**config.mk**
```make
export PLATFORM = ihp-sg13g2
export DESIGN_NAME = uart_transmitter
export DESIGN_NICKNAME = d
export VERILOG_FILES = /design/src/rtl/uart_transmitter.sv
export SDC_FILE = /design/constraint.sdc
export NUM_CORES = 1
export LEC_CHECK = 0
export BUFFER_PORTS_ARGS = -buffer_cell sg13g2_buf_1
export CAP_MARGIN = 0
export CORE_MARGIN = 30
export CORE_UTILIZATION = 50
export DETAILED_ROUTE_END_ITERATION = 10
export GPL_TIMING_DRIVEN = 0
export PLACE_DENSITY = 0.75
export SLEW_MARGIN = 15
export SYNTH_ARGS = -nofsm -noshare
export SYNTH_HDL_FRONTEND = slang
export SYNTH_SLANG_ARGS = --single-unit
```
**constraint.sdc**
```tcl
create_clock -name clk -period 3 [get_ports clk]
set_clock_uncertainty 0.2 [all_clocks]
set_input_delay 0.45 -clock clk [delete_from_list [all_inputs] [get_ports clk]]
set_output_delay 0.45 -clock clk [all_outputs]
set_load 0.02 [all_outputs]
```
**src/rtl/uart_transmitter.sv**
```systemverilog
// ============================================================================
//  Module   : uart_transmitter
//  Brief    : 8-bit UART transmitter, 1 start / 8 data (LSB first) / parity /
//             1 stop, with a four-phase send/sent handshake.
//  Revision : 1.0 - initial release
// ============================================================================
`default_nettype none

module uart_transmitter #(
  parameter int CLK_FREQUENCY = 100_000_000,
  parameter int BAUD_RATE     = 19_200,
  parameter int PARITY        = 1
) (
  input  logic       clk,
  input  logic       reset,
  input  logic       send,
  input  logic [7:0] din,
  output logic       tx_out,
  output logic       busy,
  output logic       sent
);

  localparam int                 c_BIT_CYCLES = CLK_FREQUENCY / BAUD_RATE;
  localparam int                 c_CNT_W      = (c_BIT_CYCLES > 1) ? $clog2(c_BIT_CYCLES) : 1;
  localparam logic [c_CNT_W-1:0] c_CNT_LAST   = c_CNT_W'(c_BIT_CYCLES - 1);
  localparam logic               c_ODD        = (PARITY != 0);

  typedef enum logic [2:0] {
    S_IDLE  = 3'd0,
    S_START = 3'd1,
    S_DATA  = 3'd2,
    S_PAR   = 3'd3,
    S_STOP  = 3'd4,
    S_DONE  = 3'd5
  } state_t;

  state_t             r_state, w_state_next;
  logic [c_CNT_W-1:0] r_cnt, w_cnt_next;
  logic [2:0]         r_idx, w_idx_next;
  logic [7:0]         r_din, w_din_next;
  logic               r_tx, w_tx_next;
  logic               w_bit_done;

  assign w_bit_done = (r_cnt == c_CNT_LAST);

  always_comb begin
    w_state_next = r_state;
    w_idx_next   = r_idx;
    w_din_next   = r_din;
    case (r_state)
      S_IDLE: begin
        if (send) begin
          w_state_next = S_START;
          w_din_next   = din;
          w_idx_next   = 3'd0;
        end
      end
      S_START: if (w_bit_done) w_state_next = S_DATA;
      S_DATA: begin
        if (w_bit_done) begin
          if (r_idx == 3'd7) w_state_next = S_PAR;
          else               w_idx_next   = r_idx + 3'd1;
        end
      end
      S_PAR:  if (w_bit_done) w_state_next = S_STOP;
      S_STOP: if (w_bit_done) w_state_next = S_DONE;
      S_DONE: if (!send)      w_state_next = S_IDLE;
      default:                w_state_next = S_IDLE;
    endcase
  end

  // Bit timer restarts at every bit boundary and is parked at zero outside a frame.
  always_comb begin
    w_cnt_next = r_cnt + c_CNT_W'(1);
    if ((w_state_next != r_state) || w_bit_done ||
        (r_state == S_IDLE) || (r_state == S_DONE)) begin
      w_cnt_next = '0;
    end
  end

  // Line level is computed from the next state so tx_out changes on the same edge.
  always_comb begin
    w_tx_next = 1'b1;
    case (w_state_next)
      S_START: w_tx_next = 1'b0;
      S_DATA:  w_tx_next = w_din_next[w_idx_next];
      S_PAR:   w_tx_next = (^w_din_next) ^ c_ODD;
      default: w_tx_next = 1'b1;
    endcase
  end

  always_ff @(posedge clk or negedge reset) begin
    if (!reset) begin
      r_state <= S_IDLE;
      r_cnt   <= '0;
      r_idx   <= 3'd0;
      r_din   <= 8'd0;
      r_tx    <= 1'b1;
    end else begin
      r_state <= w_state_next;
      r_cnt   <= w_cnt_next;
      r_idx   <= w_idx_next;
      r_din   <= w_din_next;
      r_tx    <= w_tx_next;
    end
  end

  assign tx_out = r_tx;
  assign busy   = (r_state == S_START) || (r_state == S_DATA) ||
                  (r_state == S_PAR)   || (r_state == S_STOP);
  assign sent   = (r_state == S_DONE);

endmodule

`default_nettype wire

```
**ihp-sg13g2_excerpts/config.mk**
```make
# Excerpt of ihp-sg13g2/config.mk
# A value set with ?= is a default, which the design's own settings replace.
export DONT_USE_CELLS += \
sg13g2_lgcp_1 \
sg13g2_sighold \
sg13g2_slgcp_1 \
sg13g2_dfrbp_2
export MIN_ROUTING_LAYER    ?= Metal2
export MAX_ROUTING_LAYER    ?= Metal5
```
**ihp-sg13g2_excerpts/tech.lef**
```lef
# Excerpt of ihp-sg13g2/lef/sg13g2_tech.lef
LAYER Metal1
  TYPE ROUTING ;
  DIRECTION HORIZONTAL ;
  PITCH 0.42 ;
  WIDTH 0.16 ;
END Metal1
LAYER Metal2
  TYPE ROUTING ;
  DIRECTION VERTICAL ;
  PITCH 0.48 ;
  WIDTH 0.20 ;
END Metal2
LAYER Metal3
  TYPE ROUTING ;
  DIRECTION HORIZONTAL ;
  PITCH 0.42 ;
  WIDTH 0.20 ;
END Metal3
LAYER Metal4
  TYPE ROUTING ;
  DIRECTION VERTICAL ;
  PITCH 0.48 ;
  WIDTH 0.20 ;
END Metal4
LAYER Metal5
  TYPE ROUTING ;
  DIRECTION HORIZONTAL ;
  PITCH 0.42 ;
  WIDTH 0.20 ;
END Metal5
# Excerpt of ihp-sg13g2/lef/sg13g2_stdcell.lef
SITE CoreSite
  CLASS CORE ;
  SIZE 0.48 BY 3.78 ;
END CoreSite
```
**ihp-sg13g2_excerpts/setRC.tcl**
```tcl
# Excerpt of ihp-sg13g2/setRC.tcl
# Resistance in kohm and capacitance in pF, per um of wire. Final timing uses extracted values instead.
set_layer_rc -layer Metal2 -resistance 2.53519E-03 -capacitance 1.69121E-04
set_layer_rc -layer Metal3 -resistance 1.54329E-03 -capacitance 1.82832E-04
set_layer_rc -layer Metal4 -resistance 6.31424E-04 -capacitance 1.66454E-04
set_layer_rc -layer Metal5 -resistance 6.84051E-04 -capacitance 8.57431E-05
set_wire_rc -signal -resistance 2.07259E-03 -capacitance 1.73072E-04
set_wire_rc -clock -resistance 2.48603E-03 -capacitance 1.44812E-04
```
**ihp-sg13g2_excerpts/cells.lib**
```liberty
/* Parts of the Liberty data used for synthesis and timing (excerpt, values as in the source). It
   holds, for a selection of cell families, the type with the most instances after synthesis of run
   1. Some cells of the worst setup path after synthesis of run 1 are included. Some of that path's
   arcs have their delay table, with only the index points near the path's slews and loads. Of an
   arc's conditions, only those that set its delay on the path are kept. Other cells, attributes and
   tables are omitted. */
/* ihp-sg13g2/lib/sg13g2_stdcell_typ_1p20V_25C.lib */
library (sg13g2_stdcell_typ_1p20V_25C) {
  delay_model : table_lookup;
  capacitive_load_unit (1,pf);
  leakage_power_unit : "1pW";
  time_unit : "1ns";
  voltage_unit : "1V";
  nom_temperature : 25;
  nom_voltage : 1.2;
  operating_conditions (sg13g2_stdcell_typ_1p20V_25C) {
    process : 1;
    temperature : 25;
    voltage : 1.2;
  }
  lu_table_template (TIMING_DELAY_7x7ds1) {
    variable_1 : input_net_transition;
    variable_2 : total_output_net_capacitance;
  }
  cell (sg13g2_a22oi_1) {
    area : 10.8486;
    pin (Y) {
      direction : "output";
      function : "!((A1*A2)+(B1*B2))";
      max_capacitance : 0.3;
      timing () {
        related_pin : "A2";
        timing_sense : negative_unate;
        timing_type : combinational;
        when : "(A1 * B1)";
        cell_rise (TIMING_DELAY_7x7ds1) {
          index_1 ("0.0966, 0.174");
          index_2 ("0.001, 0.0234");
          values ( \
            "0.0914372, 0.225951", \
            "0.110246, 0.254308" \
          );
        }
      }
    }
    pin (A1) {
      direction : "input";
      capacitance : 0.00310361;
    }
    pin (A2) {
      direction : "input";
      capacitance : 0.00309569;
    }
    pin (B1) {
      direction : "input";
      capacitance : 0.00303787;
    }
    pin (B2) {
      direction : "input";
      capacitance : 0.00301539;
    }
  }
  cell (sg13g2_buf_4) {
    area : 14.5152;
    pin (X) {
      direction : "output";
      function : "A";
      max_capacitance : 1.2;
      timing () {
        related_pin : "A";
        timing_sense : positive_unate;
        timing_type : combinational;
        cell_rise (TIMING_DELAY_7x7ds1) {
          index_1 ("0.0186, 0.0966");
          index_2 ("0.001, 0.0936");
          values ( \
            "0.0708627, 0.146472", \
            "0.112562, 0.189354" \
          );
        }
      }
    }
    pin (A) {
      direction : "input";
      capacitance : 0.00370215;
    }
  }
  cell (sg13g2_dfrbpq_1) {
    area : 48.9888;
    cell_leakage_power : 510.516;
    pin (Q) {
      direction : "output";
      function : "IQ";
      max_capacitance : 0.3;
    }
    pin (CLK) {
      direction : "input";
      capacitance : 0.00276968;
    }
    pin (D) {
      direction : "input";
      capacitance : 0.00141962;
    }
    pin (RESET_B) {
      direction : "input";
      capacitance : 0.00508666;
    }
    ff (IQ,IQN) {
      clear : "RESET_B'";
      clocked_on : "CLK";
      next_state : "D";
    }
  }
  cell (sg13g2_mux2_2) {
    area : 19.9584;
    cell_leakage_power : 309.292;
    pin (X) {
      direction : "output";
      function : "(!S*A0)+(S*A1)";
      max_capacitance : 0.6;
      timing () {
        related_pin : "S";
        timing_sense : negative_unate;
        timing_type : combinational;
        when : "(A0 * !A1)";
        cell_fall (TIMING_DELAY_7x7ds1) {
          index_1 ("0.0186, 0.0966, 0.174");
          index_2 ("0.001, 0.0468, 0.078");
          values ( \
            "0.15996, 0.238554, 0.27659", \
            "0.193317, 0.272163, 0.310003", \
            "0.214624, 0.293276, 0.331283" \
          );
        }
      }
    }
    pin (A0) {
      direction : "input";
      capacitance : 0.00277208;
    }
    pin (A1) {
      direction : "input";
      capacitance : 0.00287527;
    }
    pin (S) {
      direction : "input";
      capacitance : 0.00504218;
    }
  }
  cell (sg13g2_mux4_1) {
    area : 38.1024;
    pin (X) {
      direction : "output";
      function : "(A0*(!S0*!S1))+(A1*(S0*!S1))+(A2*(!S0*S1))+(A3*(S0*S1))";
      max_capacitance : 0.3;
      timing () {
        related_pin : "A3";
        timing_sense : positive_unate;
        timing_type : combinational;
        cell_fall (TIMING_DELAY_7x7ds1) {
          index_1 ("0.0186, 0.0966");
          index_2 ("0.001, 0.0234, 0.039");
          values ( \
            "0.171646, 0.252591, 0.292632", \
            "0.202228, 0.283032, 0.323331" \
          );
        }
      }
    }
    pin (A0) {
      direction : "input";
      capacitance : 0.0027824;
    }
    pin (A1) {
      direction : "input";
      capacitance : 0.00275974;
    }
    pin (A2) {
      direction : "input";
      capacitance : 0.00278105;
    }
    pin (A3) {
      direction : "input";
      capacitance : 0.00284281;
    }
    pin (S0) {
      direction : "input";
      capacitance : 0.00824878;
    }
    pin (S1) {
      direction : "input";
      capacitance : 0.00501805;
    }
  }
  cell (sg13g2_nand2_1) {
    area : 7.2576;
    cell_leakage_power : 81.2456;
    pin (Y) {
      direction : "output";
      function : "!(A*B)";
      max_capacitance : 0.3;
    }
    pin (A) {
      direction : "input";
      capacitance : 0.00288593;
    }
    pin (B) {
      direction : "input";
      capacitance : 0.00297812;
    }
  }
  cell (sg13g2_nand2_2) {
    area : 10.8864;
    pin (Y) {
      direction : "output";
      function : "!(A*B)";
      max_capacitance : 0.6;
      timing () {
        related_pin : "B";
        timing_sense : negative_unate;
        timing_type : combinational;
        cell_fall (TIMING_DELAY_7x7ds1) {
          index_1 ("0.0186, 0.0966");
          index_2 ("0.001, 0.0468");
          values ( \
            "0.0335398, 0.133185", \
            "0.0573555, 0.170153" \
          );
        }
      }
    }
    pin (A) {
      direction : "input";
      capacitance : 0.00559162;
    }
    pin (B) {
      direction : "input";
      capacitance : 0.00571313;
    }
  }
  cell (sg13g2_nor2_1) {
    area : 7.2576;
    cell_leakage_power : 82.9235;
    pin (Y) {
      direction : "output";
      function : "!(A+B)";
      max_capacitance : 0.3;
    }
    pin (A) {
      direction : "input";
      capacitance : 0.00304068;
    }
    pin (B) {
      direction : "input";
      capacitance : 0.00291906;
    }
  }
  cell (sg13g2_nor2b_1) {
    area : 9.072;
    pin (Y) {
      direction : "output";
      function : "!(A+!B_N)";
      max_capacitance : 0.3;
      timing () {
        related_pin : "B_N";
        timing_sense : positive_unate;
        timing_type : combinational;
        cell_rise (TIMING_DELAY_7x7ds1) {
          index_1 ("0.0186, 0.0966, 0.174");
          index_2 ("0.001, 0.0234");
          values ( \
            "0.0718906, 0.203199", \
            "0.105429, 0.236985", \
            "0.126989, 0.258726" \
          );
        }
      }
    }
    pin (A) {
      direction : "input";
      capacitance : 0.00292348;
    }
    pin (B_N) {
      direction : "input";
      capacitance : 0.00226593;
    }
  }
  cell (sg13g2_xnor2_1) {
    area : 14.5152;
    cell_leakage_power : 194.767;
    pin (Y) {
      direction : "output";
      function : "!(A^B)";
      max_capacitance : 0.3;
    }
    pin (A) {
      direction : "input";
      capacitance : 0.00562179;
    }
    pin (B) {
      direction : "input";
      capacitance : 0.00508831;
    }
  }
}
```
==> Cells and area after synthesis of run 1, for the excerpt's cell types <==
{ "synth_cell_usage": {"columns": ["cell_type", "n", "area_um2"], "rows": [
  ["dfrbpq_1", 28, 1371.7],
  ["nor2_1", 17, 123.4],
  ["xnor2_1", 11, 159.7],
  ["nand2_1", 10, 72.6],
  ["mux2_2", 7, 139.7],
  ["a22oi_1", 4, 43.4],
  ["buf_4", 3, 43.5],
  ["nor2b_1", 3, 27.2],
  ["mux4_1", 1, 38.1],
  ["nand2_2", 1, 10.9],
  ["other types (22)", 58, 707.6],
  ["all cells", 143, 2737.8]
]} }

==> Worst setup path after synthesis of run 1, arc by arc <==
OpenSTA, ideal clock, no wires.
{ "synth_launch": {"path_type": "input to register", "input_arrival_ns": 0.4500} }
{ "synth_path_arcs": {"columns": ["cell_type", "pins", "edges", "input_slew_ns", "fanout", "load_cap_pF", "cell_delay_ns"], "rows": [
  ["nor2b_1", "B_N to Y", "rise to rise", 0.0000, 2, 0.0086, 0.1087],
  ["nand2_2", "B to Y", "rise to fall", 0.0908, 5, 0.0265, 0.1178],
  ["a22oi_1", "A2 to Y", "fall to rise", 0.0979, 1, 0.0039, 0.1089],
  ["buf_4", "A to X", "rise to rise", 0.0732, 5, 0.0233, 0.1184],
  ["mux2_2", "S to X", "rise to fall", 0.0422, 1, 0.0028, 0.1732],
  ["mux4_1", "A3 to X", "fall to fall", 0.0366, 1, 0.0030, 0.1859],
  ["a221oi_1", "A1 to Y", "fall to rise", 0.0393, 1, 0.0014, 0.1180]
]} }
{ "synth_path_end": {"arrival_time_ns": 1.3809, "required_time_ns": 2.6620, "slack_ns": 1.2811} }

==> impl_results.md, run 1 <==
* Clock buffers created by TritonCTS at 5
* Filler cell count in the final layout at 284
* Number of synthesis warnings at 1
* Total length of routed Metal3 wires at 1580 µm
* Number of iterations in the first detailed-routing pass at 4
* VDD IR-drop max at 1.08 mV
* Post-Syn Instances at 143
* Clock latency of the later-clocked register in the worst-skew pair at 0.20 ns
* Ports placed on the boundary at 14
* Number of buffers added for setup after CTS at 0
* Core Footprint at 0.00527 mm²
* # diodes at 0
* HPWL reported at the end of detailed placement at 3440 µm
* Cell family with most CP delay: simple AND/OR/NAND/NOR gates
* Number of DRC markers after the initial detailed-route iteration at 96
* Share of layout cells above drive strength 1 at 15.2%
* Max Fanout on Critical Path at 8
* Number of resized instances in the post-cts repair step at 0
* Max_cap viols at 0
* Post-Route WL at 4360 µm
* Area used by multi-input combinational logic at 0.00122 mm²
* Post-synth top area share at 50.1%
* Final setup TNS at 0 ns
* Critical path endpoint category: flip-flop
* Count of input and output buffers at 13
* Distinct cell type count after synthesis at 32
* Cell repeated most along the worst path: sg13g2_a221oi_1
* Cell types occupying the most area after synthesis: sg13g2_dfrbpq_1 (50%), sg13g2_xnor2_1 (5.8%), sg13g2_mux2_2 (5.1%)
* Sum of Metal4 wire segment lengths after detailed routing at 152 µm
* Top library cells by usage in the layout, fill and taps aside: sg13g2_dfrbpq_1 (28), sg13g2_buf_1 (23), sg13g2_nor2_1 (17)
* Initial Utilization at 51.9%
* Combined area of all synthesized cells at 0.00274 mm²
* Via density per instance at 6.30
* Detailed-route via count at 1077
* Initial antenna violation count at 0
* Die Ht at 134 µm
* Clock Sink Count at 28
* Register area share after synthesis at 50.1%
* Floorplan row count at 19
* H-Tree Level Count at 2
* Total of endpoints with negative setup slack in the final report at 0
* Cell taking the most area after synthesis: sg13g2_dfrbpq_1
* Final hold violation count at 0
* Final Hold Slack at 0.100 ns
* Horizontal extent of the die at 134 µm
* Leakage Power at 0.159 µW
* Final routed wire length divided by cell count at 25.5 µm
* Number of max-fanout violations in the final report at 0
* Area growth from synthesis to final layout at 8.75%
* Root Driver: sg13g2_buf_4
* First-pass GRT wire length at 7110 µm
* CTS tree: done
* Buffers from clock root to sink, at most at 2
* Worst path max stage delay at 0.22 ns
* Number of tapcells at 0
* Most common cell after layout, fill and taps aside: sg13g2_dfrbpq_1
* Nets at 184
* Drc violations at 0
* Sort of element at the start of the critical path: flip-flop
* Final estimated routing congestion in global placement at 0.468
* Cell Chain, Critical Path: and3_2, nand4_1, nor4_2, buf_4, buf_1, nand3_1, a221oi_1, mux4_1, a221oi_1
* RSZ-0062 raised after global routing: no
* Combined flip-flop and latch cell area at 0.00137 mm²
* PD cells at 214 mW/mm²
* Required time of the worst setup path at 2.86 ns
* Hold-fix buffers, CTS at 0
* Crit path buf inv count at 2
* Worst Path Class, Setup: reg2reg
* Worst slew pin tran at 0.246 ns
* Headroom to the max-slew limit at 90.2%
* Final critical-path share of the clock period at 68.8%
* Final antenna-violating net count at 0
* Clock slew at the register clock pins of the worst setup and hold paths at 0.05 ns
* Number of nets produced by synthesis at 154
* Maximum achievable frequency at 485 MHz
* Total routing usage reported by global routing at 3.60%
* Max-slew violation count at 0
* Die area at 0.0180 mm²
* Register bit count reported by yosys at 28
* Syn_area_per_cell at 19.1 µm²
* Path class of the lowest-slack min-delay path: reg2reg
* Critical-path top delay cell: sg13g2_dfrbpq_1
* Vias in the first global route at 1138
* Pin count of the biggest net entering global routing at 9
* Post-route Metal2 wirelength at 2630 µm
* Arrival time of the worst setup path at 1.92 ns
* Final period demand of the worst path at 2.06 ns
* Predominant post-synthesis flop cell: sg13g2_dfrbpq_1
* Status: completed
* Congestion Overflow GR at 0
[flip-flops by register name, indices dropped and copies added, names as in the netlist]
signal   cells
r_idx        3
r_din        8
r_state      3
tx_out       1
r_cnt       13
[worst paths after layout]
kind,startpoint,end,slack (ns),cells after the start
setup reg to reg,r_cnt[0]$_DFF_PN0_,tx_out$_DFF_PN1_,0.94,9
hold / removal,r_cnt[0]$_DFF_PN0_,r_cnt[0]$_DFF_PN0_,0.10,1
hold reg to reg,r_cnt[0]$_DFF_PN0_,r_cnt[0]$_DFF_PN0_,0.10,1
setup / recovery,r_cnt[0]$_DFF_PN0_,tx_out$_DFF_PN1_,0.94,9
min in group asynchronous,reset,r_din[6]$_DFF_PN0_,0.53,3
max in group asynchronous,reset,tx_out$_DFF_PN1_,1.97,3
[cell families (layout without fill, tap and decap cells)]
family | Yosys count | in the layout | synth area share (%)
AOI/OAI and AO/OA | 12 | 12 | 4.90
DFF | 28 | 28 | 50.1
muxes | 13 | 13 | 9.81
and+or+nand+nor | 57 | 57 | 19.4
xor gates and xnor gates | 20 | 20 | 10.6
buffers and inverters | 13 | 41 | 5.17
[worst register-to-register path: stages (launching register included)]
cell	delay, ns
sg13g2_dfrbpq_1	0.22
sg13g2_and3_2	0.18
sg13g2_nand4_1	0.14
sg13g2_nor4_2	0.19
sg13g2_buf_4	0.17
sg13g2_buf_1	0.17
sg13g2_nand3_1	0.13
sg13g2_a221oi_1	0.22
sg13g2_mux4_1	0.18
sg13g2_a221oi_1	0.14
[cell type report]
cell class / count / share of cell area (%)
plain buffers: 5 / 3.05
repair buffers: 23 / 5.61
inverters: 8 / 1.71
clock buffers: 5 / 2.44
flip-flops and latches: 28 / 46.1
multi-input cells: 102 / 41.1
[metrics by stage]
step | total power, µW | instances | util [%] | worst slack, ns | instance area, µm²
final | 638 | 171 | 56.4 | 0.937 | 2980
after global routing | 652 | 171 | 56.4 | 0.800 | 2980
after CTS | 641 | 171 | 56.4 | 0.940 | 2980
after detailed placement | 507 | 166 | 55.1 | 0.922 | 2900
after global placement | 505 | 156 | 53.7 | 1.09 | 2830
after floorplan | 498 | 143 | - | 1.28 | 2740
[metal layers]
layer   global-route usage (%)  vias to the layer above  share of wire (%)
Metal1                       -                      570                  -
Metal3                    4.72                       38                 36
Metal4                  0.0514                        0                3.5
Metal5                       0                        -                  0
Metal2                    10.3                      469                 60
[cells in the mapped netlist (all sizes together), types with 2 or more instances]
library cell,n
xnor2,11
nor2b,3
nor3,2
buf,5
dfrbpq,28
nor2,18
nand4,4
o21ai,2
nand2,11
a21oi,2
and2,3
a21o,2
a22oi,4
a221oi,2
nand3,6
nand3b,4
xor2,9
mux2,12
and3,2
inv,8
[where the power goes]
group | total [µW] | internal (µW) | switching [µW]
logic | 10.6 | 3.58 | 7.02
registers | 490 | 490 | 0
clock network | 137 | 61.7 | 75.5
(Power assumes the default switching activity.)
==> run 2: changes to the inputs <==
--- a/config.mk
+++ b/config.mk
@@ -11,7 +11,7 @@
 export CORE_UTILIZATION = 50
 export DETAILED_ROUTE_END_ITERATION = 10
 export GPL_TIMING_DRIVEN = 0
-export PLACE_DENSITY = 0.75
+export PLACE_DENSITY = 0.77
 export SLEW_MARGIN = 15
 export SYNTH_ARGS = -nofsm -noshare
 export SYNTH_HDL_FRONTEND = slang
==> constraint.sdc (replaced) <==
create_clock -name clk -period 1.8 [get_ports clk]
set_clock_uncertainty 0.2 [all_clocks]
set_input_delay 0.27 -clock clk [delete_from_list [all_inputs] [get_ports clk]]
set_output_delay 0.27 -clock clk [all_outputs]
set_load 0.02 [all_outputs]
==> impl_results.md, run 2 (synthesis results as in run 1) <==
* RSZ-0062 raised after global routing: yes
* Horizontal extent of the die at 134 µm
* Ports placed on the boundary at 14
* Detailed-route via count at 1104
* Final hold violation count at 0
* Post-route Metal2 wirelength at 2460 µm
* Reg2reg path depth at 10
* Required time of the worst setup path at 1.65 ns
* Count of input and output buffers at 13
* Maximum achievable frequency at 563 MHz
* Pin count of the biggest net entering global routing at 9
* Clock latency of the later-clocked register in the worst-skew pair at 0.19 ns
* Max Fanout on Critical Path at 8
* Top library cells by usage in the layout, fill and taps aside: sg13g2_buf_1 (29), sg13g2_dfrbpq_1 (24), sg13g2_nor2_1 (17)
* Via density per instance at 6.13
* Post-place instance area at 0.00290 mm²
* Critical path endpoint category: flip-flop
* Most common cell after layout, fill and taps aside: sg13g2_buf_1
* Crit path launch: r_state[0]$_DFF_PN0_
* Crit path buf inv count at 4
* Filler cell count in the final layout at 269
* Number of DRC markers after the initial detailed-route iteration at 70
* Max-slew violation count at 0
* Sum of Metal4 wire segment lengths after detailed routing at 126 µm
* Cell family with most CP delay: buffers and inverters
* Final period demand of the worst path at 1.78 ns
* Final antenna-violating net count at 0
* Final setup TNS at 0 ns
* Max layer used: Metal4
* Sort of element at the start of the critical path: flip-flop
* Critical register-to-register path endpoint: tx_out$_DFF_PN1_
* Headroom to the max-slew limit at 90.2%
* Number of iterations in the first detailed-routing pass at 4
* Clock Sink Count at 28
* Number of cells on the critical path at 10
* Core Footprint at 0.00527 mm²
* Final estimated routing congestion in global placement at 0.485
* Endpoint of the most critical setup path: tx_out$_DFF_PN1_
* Initial Utilization at 51.9%
* Root Driver: sg13g2_buf_4
* Clock buffers created by TritonCTS at 5
* Number of max-fanout violations in the final report at 0
* Worst reg-to-reg setup slack at 0.02 ns
* Share of layout cells above drive strength 1 at 18.3%
* Post-layout util at 58.2%
* Initial antenna violation count at 0
* Worst Path Class, Setup: reg2reg
* Leakage Power at 0.156 µW
* Total of endpoints with negative setup slack in the final report at 0
* Arrival time of the worst setup path at 1.63 ns
* First-pass GRT wire length at 7030 µm
* Critical-path top delay cell: sg13g2_mux4_1
* Clock slew at the register clock pins of the worst setup and hold paths at 0.05 ns
* Register with the most flip-flops: r_cnt
* Area growth from synthesis to final layout at 12.1%
* Cell Chain, Critical Path: buf_8, buf_2, nor2_2, nand2_2, buf_1, a22oi_1, buf_4, mux2_2, mux4_1, a221oi_1
* Worst path max stage delay at 0.20 ns
* Total routing usage reported by global routing at 3.45%
* Final instance area at 0.00307 mm²
* Final critical-path share of the clock period at 98.7%
* Total length of routed Metal3 wires at 1760 µm
* Largest registers in the final layout: r_cnt (13), r_din (8)
* CTS tree: done
* Buffers from clock root to sink, at most at 2
* H-Tree Level Count at 2
* Final routed wire length divided by cell count at 24.1 µm
* Die area at 0.0180 mm²
* Number of flip-flops under the largest register name at 13
* Congestion Overflow GR at 0
* Floorplan row count at 19
* Post-Route WL at 4340 µm
* Pre-CTS worst setup slack at -0.258 ns
* # diodes at 0
* VDD IR-drop max at 2.15 mV
* Vias in the first global route at 1131
* Final setup slack of the worst path at 0.0241 ns
* Worst slew pin tran at 0.245 ns
* Path class of the lowest-slack min-delay path: in2reg
* Die Ht at 134 µm
* HPWL reported at the end of detailed placement at 3340 µm
* Status: completed
* Drc violations at 0
* Number of tapcells at 0
* Nets at 193
* R2R Path Start: r_state[0]$_DFF_PN0_
* PD cells at 345 mW/mm²
* Max_cap viols at 0
## run 2: worst min-delay path by stage
stage                                  start                 end  slack [ns]  cells after the start
after floorplan           r_cnt[0]$_DFF_PN0_  r_cnt[0]$_DFF_PN0_        0.07                      1
after global placement    r_cnt[0]$_DFF_PN0_  r_cnt[0]$_DFF_PN0_        0.08                      1
after detailed placement  r_cnt[0]$_DFF_PN0_  r_cnt[0]$_DFF_PN0_        0.08                      1
after CTS                             din[6]  r_din[6]$_DFF_PN0_        0.07                      2
after global routing                  din[6]  r_din[6]$_DFF_PN0_        0.07                      2
final                                 din[6]  r_din[6]$_DFF_PN0_        0.08                      2
## run 2: layout make-up
class	count	area [µm²]	share of cell area [%]
Sequential cell	28	1380	44.9
Multi-Input combinational cell	102	1220	39.9
Timing Repair Buffer	32	252	8.22
Buffer	5	90.7	2.96
Clock buffer	5	72.6	2.36
Inverter	8	50.8	1.65
## run 2: worst reg2reg max path, stage by stage (launching register included)
cell	delay, ns
sg13g2_dfrbpq_1	0.19
sg13g2_buf_8	0.08
sg13g2_buf_2	0.11
sg13g2_nor2_2	0.08
sg13g2_nand2_2	0.09
sg13g2_buf_1	0.13
sg13g2_a22oi_1	0.11
sg13g2_buf_4	0.13
sg13g2_mux2_2	0.18
sg13g2_mux4_1	0.20
sg13g2_a221oi_1	0.14
## run 2: what timing repair did
item                                    in CTS  in global routing
setup buffers                               10                  1
resized for setup                            9                  0
gates cloned                                 0                  0
endpoints found under the setup margin       1                  1
hold buffers                                 0                  0
pin swaps                                    7                  4
## run 2: where the power goes
part,switching (µW),total [µW],internal (µW)
Clock,123,226,103
Combinational,11.0,16.6,5.64
Sequential,0,818,818
Total,134,1060,926
## run 2: through the flow
stage	cells	total power (µW)	hold WS, ns
3_3_place_gp	156	842	0.0796
5_1_grt	180	1090	0.0720
3_5_place_dp	165	844	0.0833
2_1_floorplan	143	830	0.0688
6_report	180	1060	0.0793
4_1_cts	179	1070	0.0727
## run 2: per-layer routing
| layer | vias up | GRT usage, % |
|---|---|---|
| Metal1 | 585 | - |
| Metal2 | 490 | 9.12 |
| Metal3 | 29 | 5.10 |
| Metal4 | 0 | 0.0514 |
| Metal5 | - | 0 |
==> run 3: changes to the inputs <==
--- a/config.mk
+++ b/config.mk
@@ -12,6 +12,7 @@
 export DETAILED_ROUTE_END_ITERATION = 10
 export GPL_TIMING_DRIVEN = 0
 export PLACE_DENSITY = 0.77
+export SETUP_SLACK_MARGIN = 0.15
 export SLEW_MARGIN = 15
 export SYNTH_ARGS = -nofsm -noshare
 export SYNTH_HDL_FRONTEND = slang
==> impl_results.md, run 3 (synthesis results as in run 1) <==
* Status: completed
* Required time of the worst setup path at 1.66 ns
* Detailed-route via count at 1094
* Min-Delay Path Depth at 2
* Number of cells on the critical path at 10
* Number of DRC markers after the initial detailed-route iteration at 48
* Cell Chain, Critical Path: and3_2, nand4_1, nor4_2, buf_1, buf_1, a22oi_1, buf_4, mux2_2, mux4_1, a221oi_1
* # diodes at 0
* Total routing usage reported by global routing at 3.53%
* Clock latency of the later-clocked register in the worst-skew pair at 0.20 ns
* Worst Path Class, Setup: reg2reg
* Endpoint of the most critical setup path: tx_out$_DFF_PN1_
* Final instance area at 0.00312 mm²
* Cell family with most CP delay: simple AND/OR/NAND/NOR gates
* HPWL reported at the end of detailed placement at 3390 µm
* Congestion Overflow GR at 0
* PD cells at 349 mW/mm²
* Die area at 0.0180 mm²
* Floorplan row count at 19
* R2R Path Start: r_cnt[0]$_DFF_PN0_
* Top library cells by usage in the layout, fill and taps aside: sg13g2_buf_1 (29), sg13g2_dfrbpq_1 (24), sg13g2_nor2_1 (17)
* Startpoint of the worst hold path: din[6]
* Max_cap viols at 0
* Nets at 195
* Via density per instance at 5.91
* Max-slew violation count at 0
* Die Ht at 134 µm
* Buffers from clock root to sink, at most at 2
* CTS tree: done
* Total of endpoints with negative setup slack in the final report at 0
* Area growth from synthesis to final layout at 14.0%
* Post-Route WL at 4350 µm
* Count of input and output buffers at 13
* RSZ-0062 raised after global routing: yes
* Hold-fix buffers, CTS at 0
* Combined flip-flop and latch cell area at 0.00138 mm²
* Final period demand of the worst path at 1.75 ns
* Pin count of the biggest net entering global routing at 9
* Clock Sink Count at 28
* Crit path launch: r_cnt[0]$_DFF_PN0_
* Critical register-to-register path endpoint: tx_out$_DFF_PN1_
* Headroom to the max-slew limit at 90.8%
* Register with the most flip-flops: r_cnt
* First-pass GRT wire length at 7060 µm
* Worst reg-to-reg setup slack at 0.05 ns
* Initial Utilization at 51.9%
* VDD IR-drop max at 3.49 mV
* Worst slew pin tran at 0.230 ns
* Drc violations at 0
* Final setup TNS at 0 ns
* Number of tapcells at 0
* Clock slew at the register clock pins of the worst setup and hold paths at 0.05 ns
* Ports placed on the boundary at 14
* Critical path endpoint category: flip-flop
* Final hold violation count at 0
* Path class of the lowest-slack min-delay path: in2reg
* Critical-path top delay cell: sg13g2_mux4_1
* Root Driver: sg13g2_buf_4
* Max Fanout on Critical Path at 5
* Area used by multi-input combinational logic at 0.00123 mm²
* Most common cell after layout, fill and taps aside: sg13g2_buf_1
* Largest registers in the final layout: r_cnt (13), r_din (8)
* Arrival time of the worst setup path at 1.61 ns
* Horizontal extent of the die at 134 µm
* Reg2reg path depth at 10
* Leakage Power at 0.155 µW
* Number of iterations in the first detailed-routing pass at 4
* Initial antenna violation count at 0
* Final routed wire length divided by cell count at 23.5 µm
* Maximum achievable frequency at 570 MHz
* Worst path max stage delay at 0.20 ns
* Cell repeated most along the worst path: sg13g2_buf_1
* Clock buffers created by TritonCTS at 5
* Final estimated routing congestion in global placement at 0.461
* Vias in the first global route at 1162
* Sort of element at the start of the critical path: flip-flop
* Post-place instance area at 0.00290 mm²
* Core Footprint at 0.00527 mm²
* Final antenna-violating net count at 0
* Number of max-fanout violations in the final report at 0
* Crit path buf inv count at 3
* Final critical-path share of the clock period at 97.4%
* H-Tree Level Count at 2
* Share of layout cells above drive strength 1 at 21.6%
* Number of flip-flops under the largest register name at 13
* Filler cell count in the final layout at 262
[run 3: cell types whose count changed in the layout (fill, tap and decap cells not counted)]
cell            delta
sg13g2_and2_2      +1
sg13g2_buf_2       +5
sg13g2_nor2b_2     +1
sg13g2_nor2b_1     -1
sg13g2_and2_1      -1
[run 3: cell type report]
| class | instances | share of cell area [%] |
|---|---|---|
| timing repair buffer | 34 | 8.84 |
| multi-input combinational | 102 | 39.4 |
| inverter | 8 | 1.63 |
| buffer | 5 | 2.91 |
| clock buffer | 8 | 3.02 |
| sequential | 28 | 44.2 |
[run 3: how the worst min path moves through the flow]
| stage | end | slack (ns) |
|---|---|---|
| after floorplan | r_cnt[0]$_DFF_PN0_ | 0.05 |
| after global placement | r_cnt[0]$_DFF_PN0_ | 0.06 |
| after detailed placement | r_cnt[0]$_DFF_PN0_ | 0.07 |
| after CTS | r_din[6]$_DFF_PN0_ | 0.07 |
| after global routing | r_din[6]$_DFF_PN0_ | 0.06 |
| final | r_din[6]$_DFF_PN0_ | 0.07 |
[run 3: per-stage QoR]
step | total power [µW] | setup WS, ns | hold WS [ns] | utilization (%) | instances
2_1_floorplan | 831 | 0.152 | 0.0526 | - | 143
3_3_place_gp | 843 | -0.00871 | 0.0587 | 53.7 | 156
3_5_place_dp | 845 | -0.268 | 0.0728 | 55.0 | 165
4_1_cts | 1090 | 0.00650 | 0.0661 | 58.7 | 183
5_1_grt | 1110 | -0.0957 | 0.0626 | 59.2 | 185
6_report | 1090 | 0.0464 | 0.0696 | 59.2 | 185
[run 3: worst register-to-register path, stage by stage (launching register included)]
cell             delay (ns)
sg13g2_dfrbpq_2        0.19
sg13g2_and3_2          0.15
sg13g2_nand4_1         0.11
sg13g2_nor4_2          0.14
sg13g2_buf_1           0.11
sg13g2_buf_1           0.08
sg13g2_a22oi_1         0.06
sg13g2_buf_4           0.10
sg13g2_mux2_2          0.14
sg13g2_mux4_1          0.20
sg13g2_a221oi_1        0.15
[run 3: routing by layer]
layer	routed length, µm	vias to the layer above	track usage (%)
Metal5	0	-	0
Metal4	102	0	0.154
Metal3	1650	23	5.10
Metal2	2600	480	9.40
Metal1	-	591	-
[run 3: timing repair]
action	CTS	global route
setup endpoints to repair	12	11
pin swaps	5	3
resized for setup	10	5
setup buffers	10	2
hold endpoints to repair	0	0
[run 3: where the power goes]
part           internal [µW]  switching, µW
logic                   5.64           11.0
clock network            122            135
registers                817              0
